## src/rtl/cache_req_arb.sv

```systemverilog
// Two-port round-robin arbiter onto one cache request channel; in-order ID FIFO routes read data back.
// Request path is combinational (0-cycle), responses are registered (1 cycle); a stalled grant is locked until accepted.
module cache_req_arb #(
  parameter int ADDR_W = 32,
  parameter int DATA_W = 32,
  parameter int OUTSTD = 4
) (
  input  logic                  clk,
  input  logic                  rst,
  input  logic [1:0]            rq_valid,
  output logic [1:0]            rq_ready,
  input  logic [1:0]            rq_we,
  input  logic [2*ADDR_W-1:0]   rq_addr,
  input  logic [2*DATA_W-1:0]   rq_wdata,
  input  logic [2*DATA_W/8-1:0] rq_wmask,
  output logic [1:0]            rs_valid,
  output logic [DATA_W-1:0]     rs_data,
  output logic                  c_req_valid,
  input  logic                  c_req_ready,
  output logic                  c_req_we,
  output logic [ADDR_W-1:0]     c_req_addr,
  output logic [DATA_W-1:0]     c_req_wdata,
  output logic [DATA_W/8-1:0]   c_req_wmask,
  input  logic                  c_rsp_valid,
  input  logic [DATA_W-1:0]     c_rsp_data,
  output logic                  err_orphan
);

  localparam int PW = $clog2(OUTSTD);
  localparam int MW = DATA_W / 8;
  localparam logic [PW:0] FULL_CNT = OUTSTD[PW:0];

  typedef enum logic {IDLE, LOCKED} state_t;

  state_t            state, state_nxt;
  logic              ptr;
  logic              lock_port;
  logic              pick;
  logic              sel;
  logic              any_elig;
  logic [1:0]        elig;
  logic              full;
  logic              empty;
  logic              accept;
  logic              push;
  logic              pop;
  logic [OUTSTD-1:0] id_mem;
  logic [PW-1:0]     wr_ptr;
  logic [PW-1:0]     rd_ptr;
  logic [PW:0]       count;

  assign full  = (count == FULL_CNT);
  assign empty = (count == '0);

  // A pop in the same cycle deliberately does not make a read eligible.
  always_comb begin
    for (int n = 0; n < 2; n++) begin
      elig[n] = rq_valid[n] & (rq_we[n] | ~full);
    end
  end

  assign any_elig = |elig;
  assign pick     = elig[ptr] ? ptr : ~ptr;
  assign sel      = (state == LOCKED) ? lock_port : pick;

  always_ff @(posedge clk or posedge rst) begin
    if (rst) begin
      state <= IDLE;
    end else begin
      state <= state_nxt;
    end
  end

  always_comb begin
    state_nxt = state;
    case (state)
      IDLE:    if (any_elig && !c_req_ready) state_nxt = LOCKED;
      LOCKED:  if (c_req_ready) state_nxt = IDLE;
      default: state_nxt = IDLE;
    endcase
  end

  always_comb begin
    c_req_valid = 1'b0;
    rq_ready    = 2'b00;
    c_req_we    = 1'b0;
    c_req_addr  = '0;
    c_req_wdata = '0;
    c_req_wmask = '0;
    if (!rst && (state == LOCKED || any_elig)) begin
      c_req_valid   = 1'b1;
      rq_ready[sel] = c_req_ready;
      c_req_we      = rq_we[sel];
      c_req_addr    = sel ? rq_addr[ADDR_W +: ADDR_W]  : rq_addr[0 +: ADDR_W];
      c_req_wdata   = sel ? rq_wdata[DATA_W +: DATA_W] : rq_wdata[0 +: DATA_W];
      c_req_wmask   = sel ? rq_wmask[MW +: MW]         : rq_wmask[0 +: MW];
    end
  end

  assign accept = c_req_valid & c_req_ready;
  assign push   = accept & ~c_req_we;
  assign pop    = c_rsp_valid & ~empty;

  always_ff @(posedge clk or posedge rst) begin
    if (rst) begin
      ptr       <= 1'b0;
      lock_port <= 1'b0;
    end else begin
      if (accept) ptr <= ~sel;
      if (state == IDLE && any_elig && !c_req_ready) lock_port <= pick;
    end
  end

  always_ff @(posedge clk or posedge rst) begin
    if (rst) begin
      id_mem <= '0;
      wr_ptr <= '0;
      rd_ptr <= '0;
      count  <= '0;
    end else begin
      if (push) begin
        id_mem[wr_ptr] <= sel;
        wr_ptr         <= wr_ptr + 1'b1;
      end
      if (pop) rd_ptr <= rd_ptr + 1'b1;
      case ({push, pop})
        2'b10:   count <= count + 1'b1;
        2'b01:   count <= count - 1'b1;
        default: count <= count;
      endcase
    end
  end

  always_ff @(posedge clk or posedge rst) begin
    if (rst) begin
      rs_valid   <= 2'b00;
      rs_data    <= '0;
      err_orphan <= 1'b0;
    end else begin
      rs_valid <= pop ? (id_mem[rd_ptr] ? 2'b10 : 2'b01) : 2'b00;
      if (pop) rs_data <= c_rsp_data;
      if (c_rsp_valid && empty) err_orphan <= 1'b1;
    end
  end

endmodule

```

## config.mk

```make
export PLATFORM = ihp-sg13g2
export DESIGN_NAME = cache_req_arb
export DESIGN_NICKNAME = d
export VERILOG_FILES = /design/src/rtl/cache_req_arb.sv
export SDC_FILE = /design/constraint.sdc
export NUM_CORES = 1
export LEC_CHECK = 0
export ABC_CLOCK_PERIOD_IN_PS = 2300
export BUFFER_PORTS_ARGS = -buffer_cell sg13g2_buf_2
export CAP_MARGIN = 20
export CORE_ASPECT_RATIO = 0.9
export CORE_MARGIN = 20
export CORE_UTILIZATION = 35
export CTS_BUF_LIST = sg13g2_buf_4
export DETAILED_ROUTE_END_ITERATION = 7
export GPL_TIMING_DRIVEN = 1
export PLACE_DENSITY = 0.68
export RECOVER_POWER = 100
export SYNTH_ARGS = -nofsm -noshare
export SYNTH_HDL_FRONTEND = slang
export SYNTH_SLANG_ARGS = --single-unit
```

## constraint.sdc

```tcl
create_clock -name clk -period 2.3 [get_ports clk]
set_input_delay 0.46 -clock clk [delete_from_list [all_inputs] [get_ports clk]]
set_output_delay 0.46 -clock clk [all_outputs]
set_load 0.01 [all_outputs]
```

==> impl_metrics.ini, run 1 <==
[synth]
synth_seq_cells = 49
yosys-top-cells-area = dfrbpq_1 43%, nand2_1 18%, mux2_1 12%
yosysSeqAreaShare_pct = 43.3
syn_area_sq_um = 5540
synth_top_cell_by_area = dfrbpq_1
yosysWarnings = 1
yosys.area.top_type_share_pct = 43.3
syn_inst = 384
syn_area_per_cell_sq_um = 14.4
ys_types = 24
syn_nets = 560

[setup_path]
cp_cell_sequence = or2_1, or2_1, a221oi_1, or2_1, buf_4, buf_1, a21oi_1, buf_1
start_kind = flop
cp_num_cells = 8
cp_max_fo = 8
reg2regPathDepth = 9
critPathKind = flop to output port
r2r_setup_slack_ns = 0.51
end_kind = output port
crit_slowest_cell = dfrbpq_1
crit_family = simple AND/OR/NAND/NOR gates
path_common_cell = or2_1
critPathBufInv = 3
worstPathArrival_ns = 1.69
cpPeakStageDelay_ns = 0.22
reg2reg_from = count[0]$_DFFE_PP0P_
required_ns = 1.84
timing.rr.end = id_mem[1]$_DFFE_PP0P_

[sta]
drv_fanout = 0
rsz0062_at_grt = false
min_period_ns = 2.15
setup_violations = 0
setup_tns_ns = 0
fmax_mhz = 464
max_slew_margin_pct = 82.5
hold_viol = 0
tightest_slew_ns = 0.439
whs_ns = 0.289
drv_slew = 0
layout_worst_path_cycle_share_pct = 93.6
skew_ns = 0.00516

[floorplanning]
dieHeight_um = 159
die_w_um = 173
initial_utilization_pct = 37.0
rows = 30
die-area_sq_um = 27500
core-area_sq_um = 15000
tap-cell-count = 0
num_io_pins = 283

[cells_and_area]
layout.cells.most_common_list = 194 x buf_2, 141 x nand2_1, 141 x buf_1, 71 x a21oi_1, 49 x dfrbpq_1
fin_util_pct = 55.5
layout-drive-gt1-share_pct = 29.0
final_common_cell = buf_2
n_antenna_cell = 0
syn2layout_area_growth_pct = 50.1
fin_area_sq_um = 8310
nets = 879

[worst_hold_path]
holdPathStages = 1
hp-start = err_orphan$_DFFE_PP0P_
min_to = err_orphan$_DFFE_PP0P_
min_path_type = flop to flop

[placement]
place_area_sq_um = 8320
gp_congestion = 0.599
dp_hpwl_um = 18900
numPortBuffers = 282

[drt]
postRouteAntennaNets = 0
vias = 3882
vias_per_cell = 5.48
drt_iter0_markers = 215
dr.pass1.iters = 4
wl_per_cell_um = 29.9
drt_wl_total_um = 21200
drc = 0

[cts]
cts.sink_count = 49
cts_setup_buffers = 0
cts.root.buffer_cell = buf_4
numCtsBuffers = 9
insertion_delay_ns = 0.23
cts_tree = done
cts_hold_buf = 0
clock_path_buffers = 2
htreeDepth = 3
clkSlewWorstSetupHoldPaths_ns = 0.05

[power_and_ir_drop]
irDropWorstVdd_uv = 5280
cellLeakagePower_nw = 450
p_total_mw = 3.38
power-per-cell-area_nw_per_um2 = 406

[global_route]
grtUsageTotal_pct = 10.1
grt_first_pass_wirelength_um = 30500
grt_max_degree = 9
antenna_found_initial = 0
grt_overflow_total = 0
grt_pass1_vias = 3918

[job]
maxCapViolCount = 0

[outcome]
outcome = finished clean
layout make-up:
| cell class | count | area, sq um |
|---|---|---|
| clock buffers | 9 | 131 |
| clock inverters | 7 | 38.1 |
| fillers | 956 | 6660 |
| inverters | 9 | 49.0 |
| multi-input cells | 297 | 2870 |
| flip-flops and latches | 49 | 2400 |
| repair buffers | 337 | 2820 |
registers in the layout, indices dropped and copies added (netlist names):
| register | count |
|---|---|
| rs_data | 32 |
| id_mem | 4 |
| count | 3 |
| rd_ptr | 2 |
| rs_valid | 2 |
| wr_ptr | 2 |
| err_orphan | 1 |
| lock_port | 1 |
| ptr | 1 |
| state | 1 |
power by group:
group | total [mW] | internal, mW | switching, mW
clock network | 0.337 | 0.153 | 0.184
registers | 1.76 | 1.63 | 0.132
logic | 1.28 | 0.623 | 0.652
total | 3.38 | 2.41 | 0.968
worst max-delay path by stage:
stage / slack [ns] / start / endpoint
5_1_grt: 0.01 / count[0]$_DFFE_PP0P_ / c_req_wdata[10]
2_1_floorplan: 0.48 / rq_we[0] / c_req_addr[10]
4_1_cts: 0.16 / count[0]$_DFFE_PP0P_ / c_req_wdata[12]
6_report: 0.15 / count[0]$_DFFE_PP0P_ / c_req_wdata[10]
3_3_place_gp: 0.18 / rq_we[0] / c_req_wdata[10]
3_5_place_dp: 0.18 / rq_we[0] / c_req_wdata[12]
per-layer routing:
| metal | routed length (um) | global-route usage, % |
|---|---|---|
| Metal2 | 12600 | 28.7 |
| Metal4 | 819 | 0.145 |
| Metal5 | 0 | 0 |
| Metal3 | 7700 | 13.2 |
what timing repair did:
action                                 CTS  global route
setup endpoints to repair                0            11
endpoints found under the hold margin    0             0
gates resized for setup                  0             2
kinds of logic after synthesis:
family / after synthesis / share of synthesized area [%]
and+or+nand+nor: 172 / 23.6
AOI/OAI and AO/OA: 79 / 13.2
DFF: 49 / 43.3
muxes: 39 / 13.1
buffers and inverters: 38 / 4.82
xor gates and xnor gates: 7 / 1.83
through the flow:
| step | cells | setup WS, ns |
|---|---|---|
| after floorplan | 384 | 0.483 |
| after global placement | 692 | 0.180 |
| after detailed placement | 692 | 0.182 |
| after CTS | 708 | 0.157 |
| after global routing | 708 | 0.0109 |
| final | 708 | 0.146 |
synth_stat cells, drive strengths merged:
library cell / number
a21o: 1
a21oi: 71
a221oi: 2
a22oi: 1
and2: 3
and4: 1
buf: 29
dfrbpq: 49
inv: 9
mux2: 38
mux4: 1
nand2: 141
nand2b: 1
nand3: 2
nand3b: 3
nor2: 8
nor2b: 4
nor3: 5
nor4: 1
o21ai: 4
or2: 3
xnor2: 6
xor2: 1
(Power assumes the default switching activity.)
==> run 2, diff against run 1 <==
Settings changed: CORE_ASPECT_RATIO 0.9 to 0.7.
==> run 2 against run 1 <==
Against the previous run: maximum frequency down 0.17%; clock-buffer cell count unchanged; total power up 1.1%; worst setup slack worse by 0.0036 ns; via count down 0.59%; clock power about the same; wire length about the same; cell count up 0.42%; combinational power about the same; sequential power about the same; register-to-register slack worse by 0.04 ns; largest power group unchanged; highest routed layer unchanged.
==> impl_metrics.ini, run 2 (synthesized netlist as in run 1, its figures left out) <==
[outcome]
outcome = finished clean

[floorplanning]
dieHeight_um = 145
initial_utilization_pct = 36.2
tap-cell-count = 0
rows = 27
core-area_sq_um = 15300
num_io_pins = 283
die-area_sq_um = 27600
die_w_um = 190

[cells_and_area]
seq_area_sq_um = 2400
final_common_cell = buf_2
fin_cells = 711
layout.cells.most_common_list = 222 x buf_2, 141 x nand2_1, 111 x buf_1, 71 x a21oi_1, 49 x dfrbpq_1
multiInputGateArea_sq_um = 2870
reg_top3 = rs_data (32), id_mem (4), count (3)
fin_area_sq_um = 8440
n_antenna_cell = 0
regMostFlops = rs_data
fill_cells = 943
nets = 882
syn2layout_area_growth_pct = 52.4
largest_reg_flops = 32
layout-drive-gt1-share_pct = 33.6

[cts]
htreeDepth = 3
cts.root.buffer_cell = buf_4
cts_tree = done
clkSlewWorstSetupHoldPaths_ns = 0.05
clock_path_buffers = 2
cts.sink_count = 49
numCtsBuffers = 9
insertion_delay_ns = 0.23

[setup_path]
critPathKind = flop to output port
reg2reg_from = count[1]$_DFFE_PP0P_
worstPathArrival_ns = 1.70
timing.rr.end = id_mem[3]$_DFFE_PP0P_
required_ns = 1.84
start_kind = flop
reg2regPathDepth = 10
crit_start = count[1]$_DFFE_PP0P_
r2r_setup_slack_ns = 0.47
end_kind = output port
cp_max_fo = 8

[sta]
setup_tns_ns = 0
min_period_ns = 2.16
layout_worst_path_cycle_share_pct = 93.8
drv_fanout = 0
fmax_mhz = 464
max_slew_margin_pct = 86.6
drv_slew = 0
hold_viol = 0
tightest_slew_ns = 0.335
rsz0062_at_grt = false
skew_ns = 0.00509
setup_violations = 0

[global_route]
grt_max_degree = 9
grtUsageTotal_pct = 10.0
antenna_found_initial = 0
grt_overflow_total = 0
grt_pass1_vias = 3923
grt_first_pass_wirelength_um = 30500

[drt]
wl_per_cell_um = 29.8
postRouteAntennaNets = 0
dr.pass1.iters = 5
vias_per_cell = 5.43
drt_wl_total_um = 21200
drt_iter0_markers = 173
drc = 0
vias = 3859

[worst_hold_path]
min_path_type = flop to flop
min_to = err_orphan$_DFFE_PP0P_
holdPathStages = 1
hp-start = err_orphan$_DFFE_PP0P_

[power_and_ir_drop]
irDropWorstVdd_uv = 5190
intPower_mw = 2.45
power-per-cell-area_nw_per_um2 = 405
power_switching_share_pct = 28.3
power_switching_uw = 966
seqPwrFrac_pct = 51.8
combPwrFrac_pct = 38.4
cellLeakagePower_nw = 470
p_clk_share_pct = 9.8

[placement]
dp_cells = 691
numPortBuffers = 282
dp_hpwl_um = 18700
place_area_sq_um = 8390
gp_congestion = 0.612

[job]
maxCapViolCount = 0
run 2: cell types whose count changed in the layout (fill, tap and decap cells not counted):
cell / delta
buf_2: +28
buf_8: +2
buf_4: +3
buf_1: -30
or2_1: -1
or2_2: +1
run 2: routing by layer:
metal,wire [um],global-route usage [%],vias to the layer above
Metal5,0,0,-
Metal1,-,-,1958
Metal3,7570,13.0,122
Metal4,1060,0.499,0
Metal2,12500,28.3,1779
run 2: power by group through the flow:
stage / sequential, mW / combinational (mW) / clock (mW)
final: 1.77 / 1.31 / 0.336
after global routing: 1.80 / 1.44 / 0.384
after CTS: 1.78 / 1.40 / 0.348
after detailed placement: 1.79 / 1.39 / 0
after global placement: 1.78 / 1.37 / 0
after floorplan: 1.81 / 0.678 / 0
run 2: how the worst max path moves through the flow:
stage               cells past startpoint         endpoint
floorplan                               7   c_req_addr[10]
CTS                                     9  c_req_wdata[26]
global placement                        9    c_req_addr[4]
finish                                  9  c_req_wdata[20]
global route                            9  c_req_wdata[13]
detailed placement                     10  c_req_wdata[26]
run 2: cell type report:
class	instances	share of cell area [%]
multi-input cells	297	34.0
repair buffers	340	34.9
flip-flops and latches	49	28.4
clock inverters	7	0.452
clock buffers	9	1.55
inverters	9	0.581
run 2: per-stage QoR:
step	power [mW]	utilization [%]	hold slack (ns)	worst slack (ns)
after floorplan	2.49	-	0.268	0.483
after detailed placement	3.18	54.9	0.275	0.0759
after CTS	3.53	56.0	0.293	0.0145
final	3.41	55.2	0.290	0.143
after global routing	3.62	55.2	0.300	0.00148
after global placement	3.15	54.8	0.274	0.178
run 2: critical path, cell delays in order (launching register included):
cell	delay, ns
dfrbpq_1	0.24
or2_1	0.17
o21ai_1	0.14
a221oi_1	0.22
buf_4	0.18
buf_2	0.12
buf_1	0.11
nand2_1	0.06
a21oi_1	0.11
buf_2	0.11
run 2: timing repair:
action	4_1_cts	5_1_grt
hold buffers	0	0
resized for setup	0	1
setup buffers	0	4
endpoints found under the setup margin	0	34
==> run 3, diff against run 2 <==
Settings changed: BUFFER_PORTS_ARGS -buffer_cell sg13g2_buf_2 to -buffer_cell sg13g2_buf_4.
==> run 3 against run 2 <==
Against the previous run: worst hold slack gained 0.0021 ns; non-clock buffer count shrank 6; combinational power grew 12%; sequential share of layout area shrank 3.7 points; critical path type unchanged; critical endpoint is now c_req_addr[0]; highest routed layer is now Metal5.
==> impl_metrics.ini, run 3 (synthesized netlist as in run 1, its figures left out) <==
[sta]
setup_violations = 0
rsz0062_at_grt = false
tightest_slew_ns = 0.387
hold_viol = 0
setup_tns_ns = 0
fmax_mhz = 460
drv_fanout = 0
drv_slew = 0
min_period_ns = 2.18
skew_ns = 0.00863
layout_worst_path_cycle_share_pct = 94.6
max_slew_margin_pct = 84.6

[setup_path]
crit_slowest_cell = a221oi_1
cp_cell_sequence = or2_2, or2_1, a221oi_1, or2_2, buf_2, buf_1, a21oi_1, buf_1
critPathKind = flop to output port
worstPathArrival_ns = 1.72
cp_max_fo = 8
required_ns = 1.84
end_kind = output port
cpPeakStageDelay_ns = 0.25
start_kind = flop

[cells_and_area]
n_antenna_cell = 0
layout.cells.most_common_list = 227 x buf_4, 141 x nand2_1, 88 x buf_1, 71 x a21oi_1, 49 x dfrbpq_1
seq_area_sq_um = 2400
layout-drive-gt1-share_pct = 33.8
fill_cells = 831
largest_reg_flops = 32
nets = 876
fin_area_sq_um = 9700
final_common_cell = buf_4
regMostFlops = rs_data
fin_util_pct = 63.4
syn2layout_area_growth_pct = 75.1
fin_cells = 705
reg_top3 = rs_data (32), id_mem (4), count (3)
multiInputGateArea_sq_um = 2870

[drt]
wl_per_cell_um = 32.3
drt_iter0_markers = 181
vias = 3921
postRouteAntennaNets = 0
drc = 0
wl_metal3_um = 7910
dr.pass1.iters = 4
metal2Wirelength_um = 13900
vias_per_cell = 5.56
wl_metal4_um = 935
drt_wl_total_um = 22800

[placement]
gp_congestion = 0.596
dp_hpwl_um = 20200
numPortBuffers = 282
place_area_sq_um = 9860
dp_cells = 689

[job]
maxCapViolCount = 0

[cts]
cts_hold_buf = 0
cts_setup_buffers = 0
numCtsBuffers = 9
cts.root.buffer_cell = buf_4
htreeDepth = 3
insertion_delay_ns = 0.23
cts_tree = done
cts.sink_count = 49
clock_path_buffers = 2
clkSlewWorstSetupHoldPaths_ns = 0.05

[global_route]
grtUsageTotal_pct = 10.9
grt_first_pass_wirelength_um = 33300
grt_max_degree = 9
antenna_found_initial = 0
grt_pass1_vias = 4104
grt_overflow_total = 0

[power_and_ir_drop]
power_switching_share_pct = 27.7
power_switching_uw = 989
combPwrFrac_pct = 41.0
seqPwrFrac_pct = 49.4
cellLeakagePower_nw = 426
p_clk_share_pct = 9.6
intPower_mw = 2.58
irDropWorstVdd_uv = 14600
power-per-cell-area_nw_per_um2 = 368
p_total_mw = 3.57

[floorplanning]
dieHeight_um = 145
num_io_pins = 283
rows = 27
tap-cell-count = 0
core-area_sq_um = 15300
die-area_sq_um = 27600
die_w_um = 190
initial_utilization_pct = 36.2

[worst_hold_path]
min_path_type = flop to flop

[outcome]
outcome = finished clean
run 3: cell types whose count changed in the layout (fill, tap and decap cells not counted), sizes merged:
cell,delta
dlygate4sd1,+8
dlygate4sd2,+11
buf,-25
run 3: power by group through the flow:
stage / Clock [mW] / Sequential, mW / Combinational [mW]
after CTS: 0.352 / 1.79 / 1.65
after global routing: 0.383 / 1.80 / 1.60
final: 0.341 / 1.77 / 1.47
after floorplan: 0 / 1.81 / 0.678
after detailed placement: 0 / 1.80 / 1.63
after global placement: 0 / 1.79 / 1.61
run 3: per-stage QoR:
step	worst slack [ns]	hold slack, ns
floorplan	0.483	0.268
global placement	0.165	0.278
detailed placement	0.118	0.282
CTS	0.0633	0.297
global route	0.0135	0.302
finish	0.125	0.292
run 3: path summary, 6_finish.rpt:
check                                  startpoint                     end  slack [ns]  depth (start not counted)
setup / recovery             count[0]$_DFFE_PP0P_           c_req_addr[0]        0.12                          8
max in group asynchronous                     rst         ptr$_DFFE_PP0P_        1.21                          4
hold / removal             err_orphan$_DFFE_PP0P_  err_orphan$_DFFE_PP0P_        0.29                          1
setup reg to reg             count[0]$_DFFE_PP0P_   id_mem[1]$_DFFE_PP0P_        0.47                          9
hold reg to reg            err_orphan$_DFFE_PP0P_  err_orphan$_DFFE_PP0P_        0.29                          1
min in group asynchronous                     rst    count[2]$_DFFE_PP0P_        0.57                          2
run 3: per-layer routing:
layer   GRT usage (%)  part of all wire (%)  vias up
Metal5              0                 0.057        -
Metal4          0.290                   4.1        2
Metal3           14.1                    35       90
Metal1              -                     -     1943
Metal2           31.5                    61     1886
run 3: area by class of cell:
class / instances / area share, %
inverter: 9 / 0.505
clock buffer: 9 / 1.35
timing repair buffer: 334 / 43.4
multi-input combinational: 297 / 29.6
clock inverter: 7 / 0.393
sequential: 49 / 24.8
run 3: repair_timing:
item / CTS / global route
gates resized for setup: 0 / 5
endpoints found under the hold margin: 0 / 0
endpoints found under the setup margin: 0 / 35
run 3: worst max-delay path, delay by kind of cell, from the launching register on:
family / cells / cell delay (ns)
flops: 1 / 0.22
compound gates: 2 / 0.31
buf+inv: 3 / 0.43
simple gates: 3 / 0.51
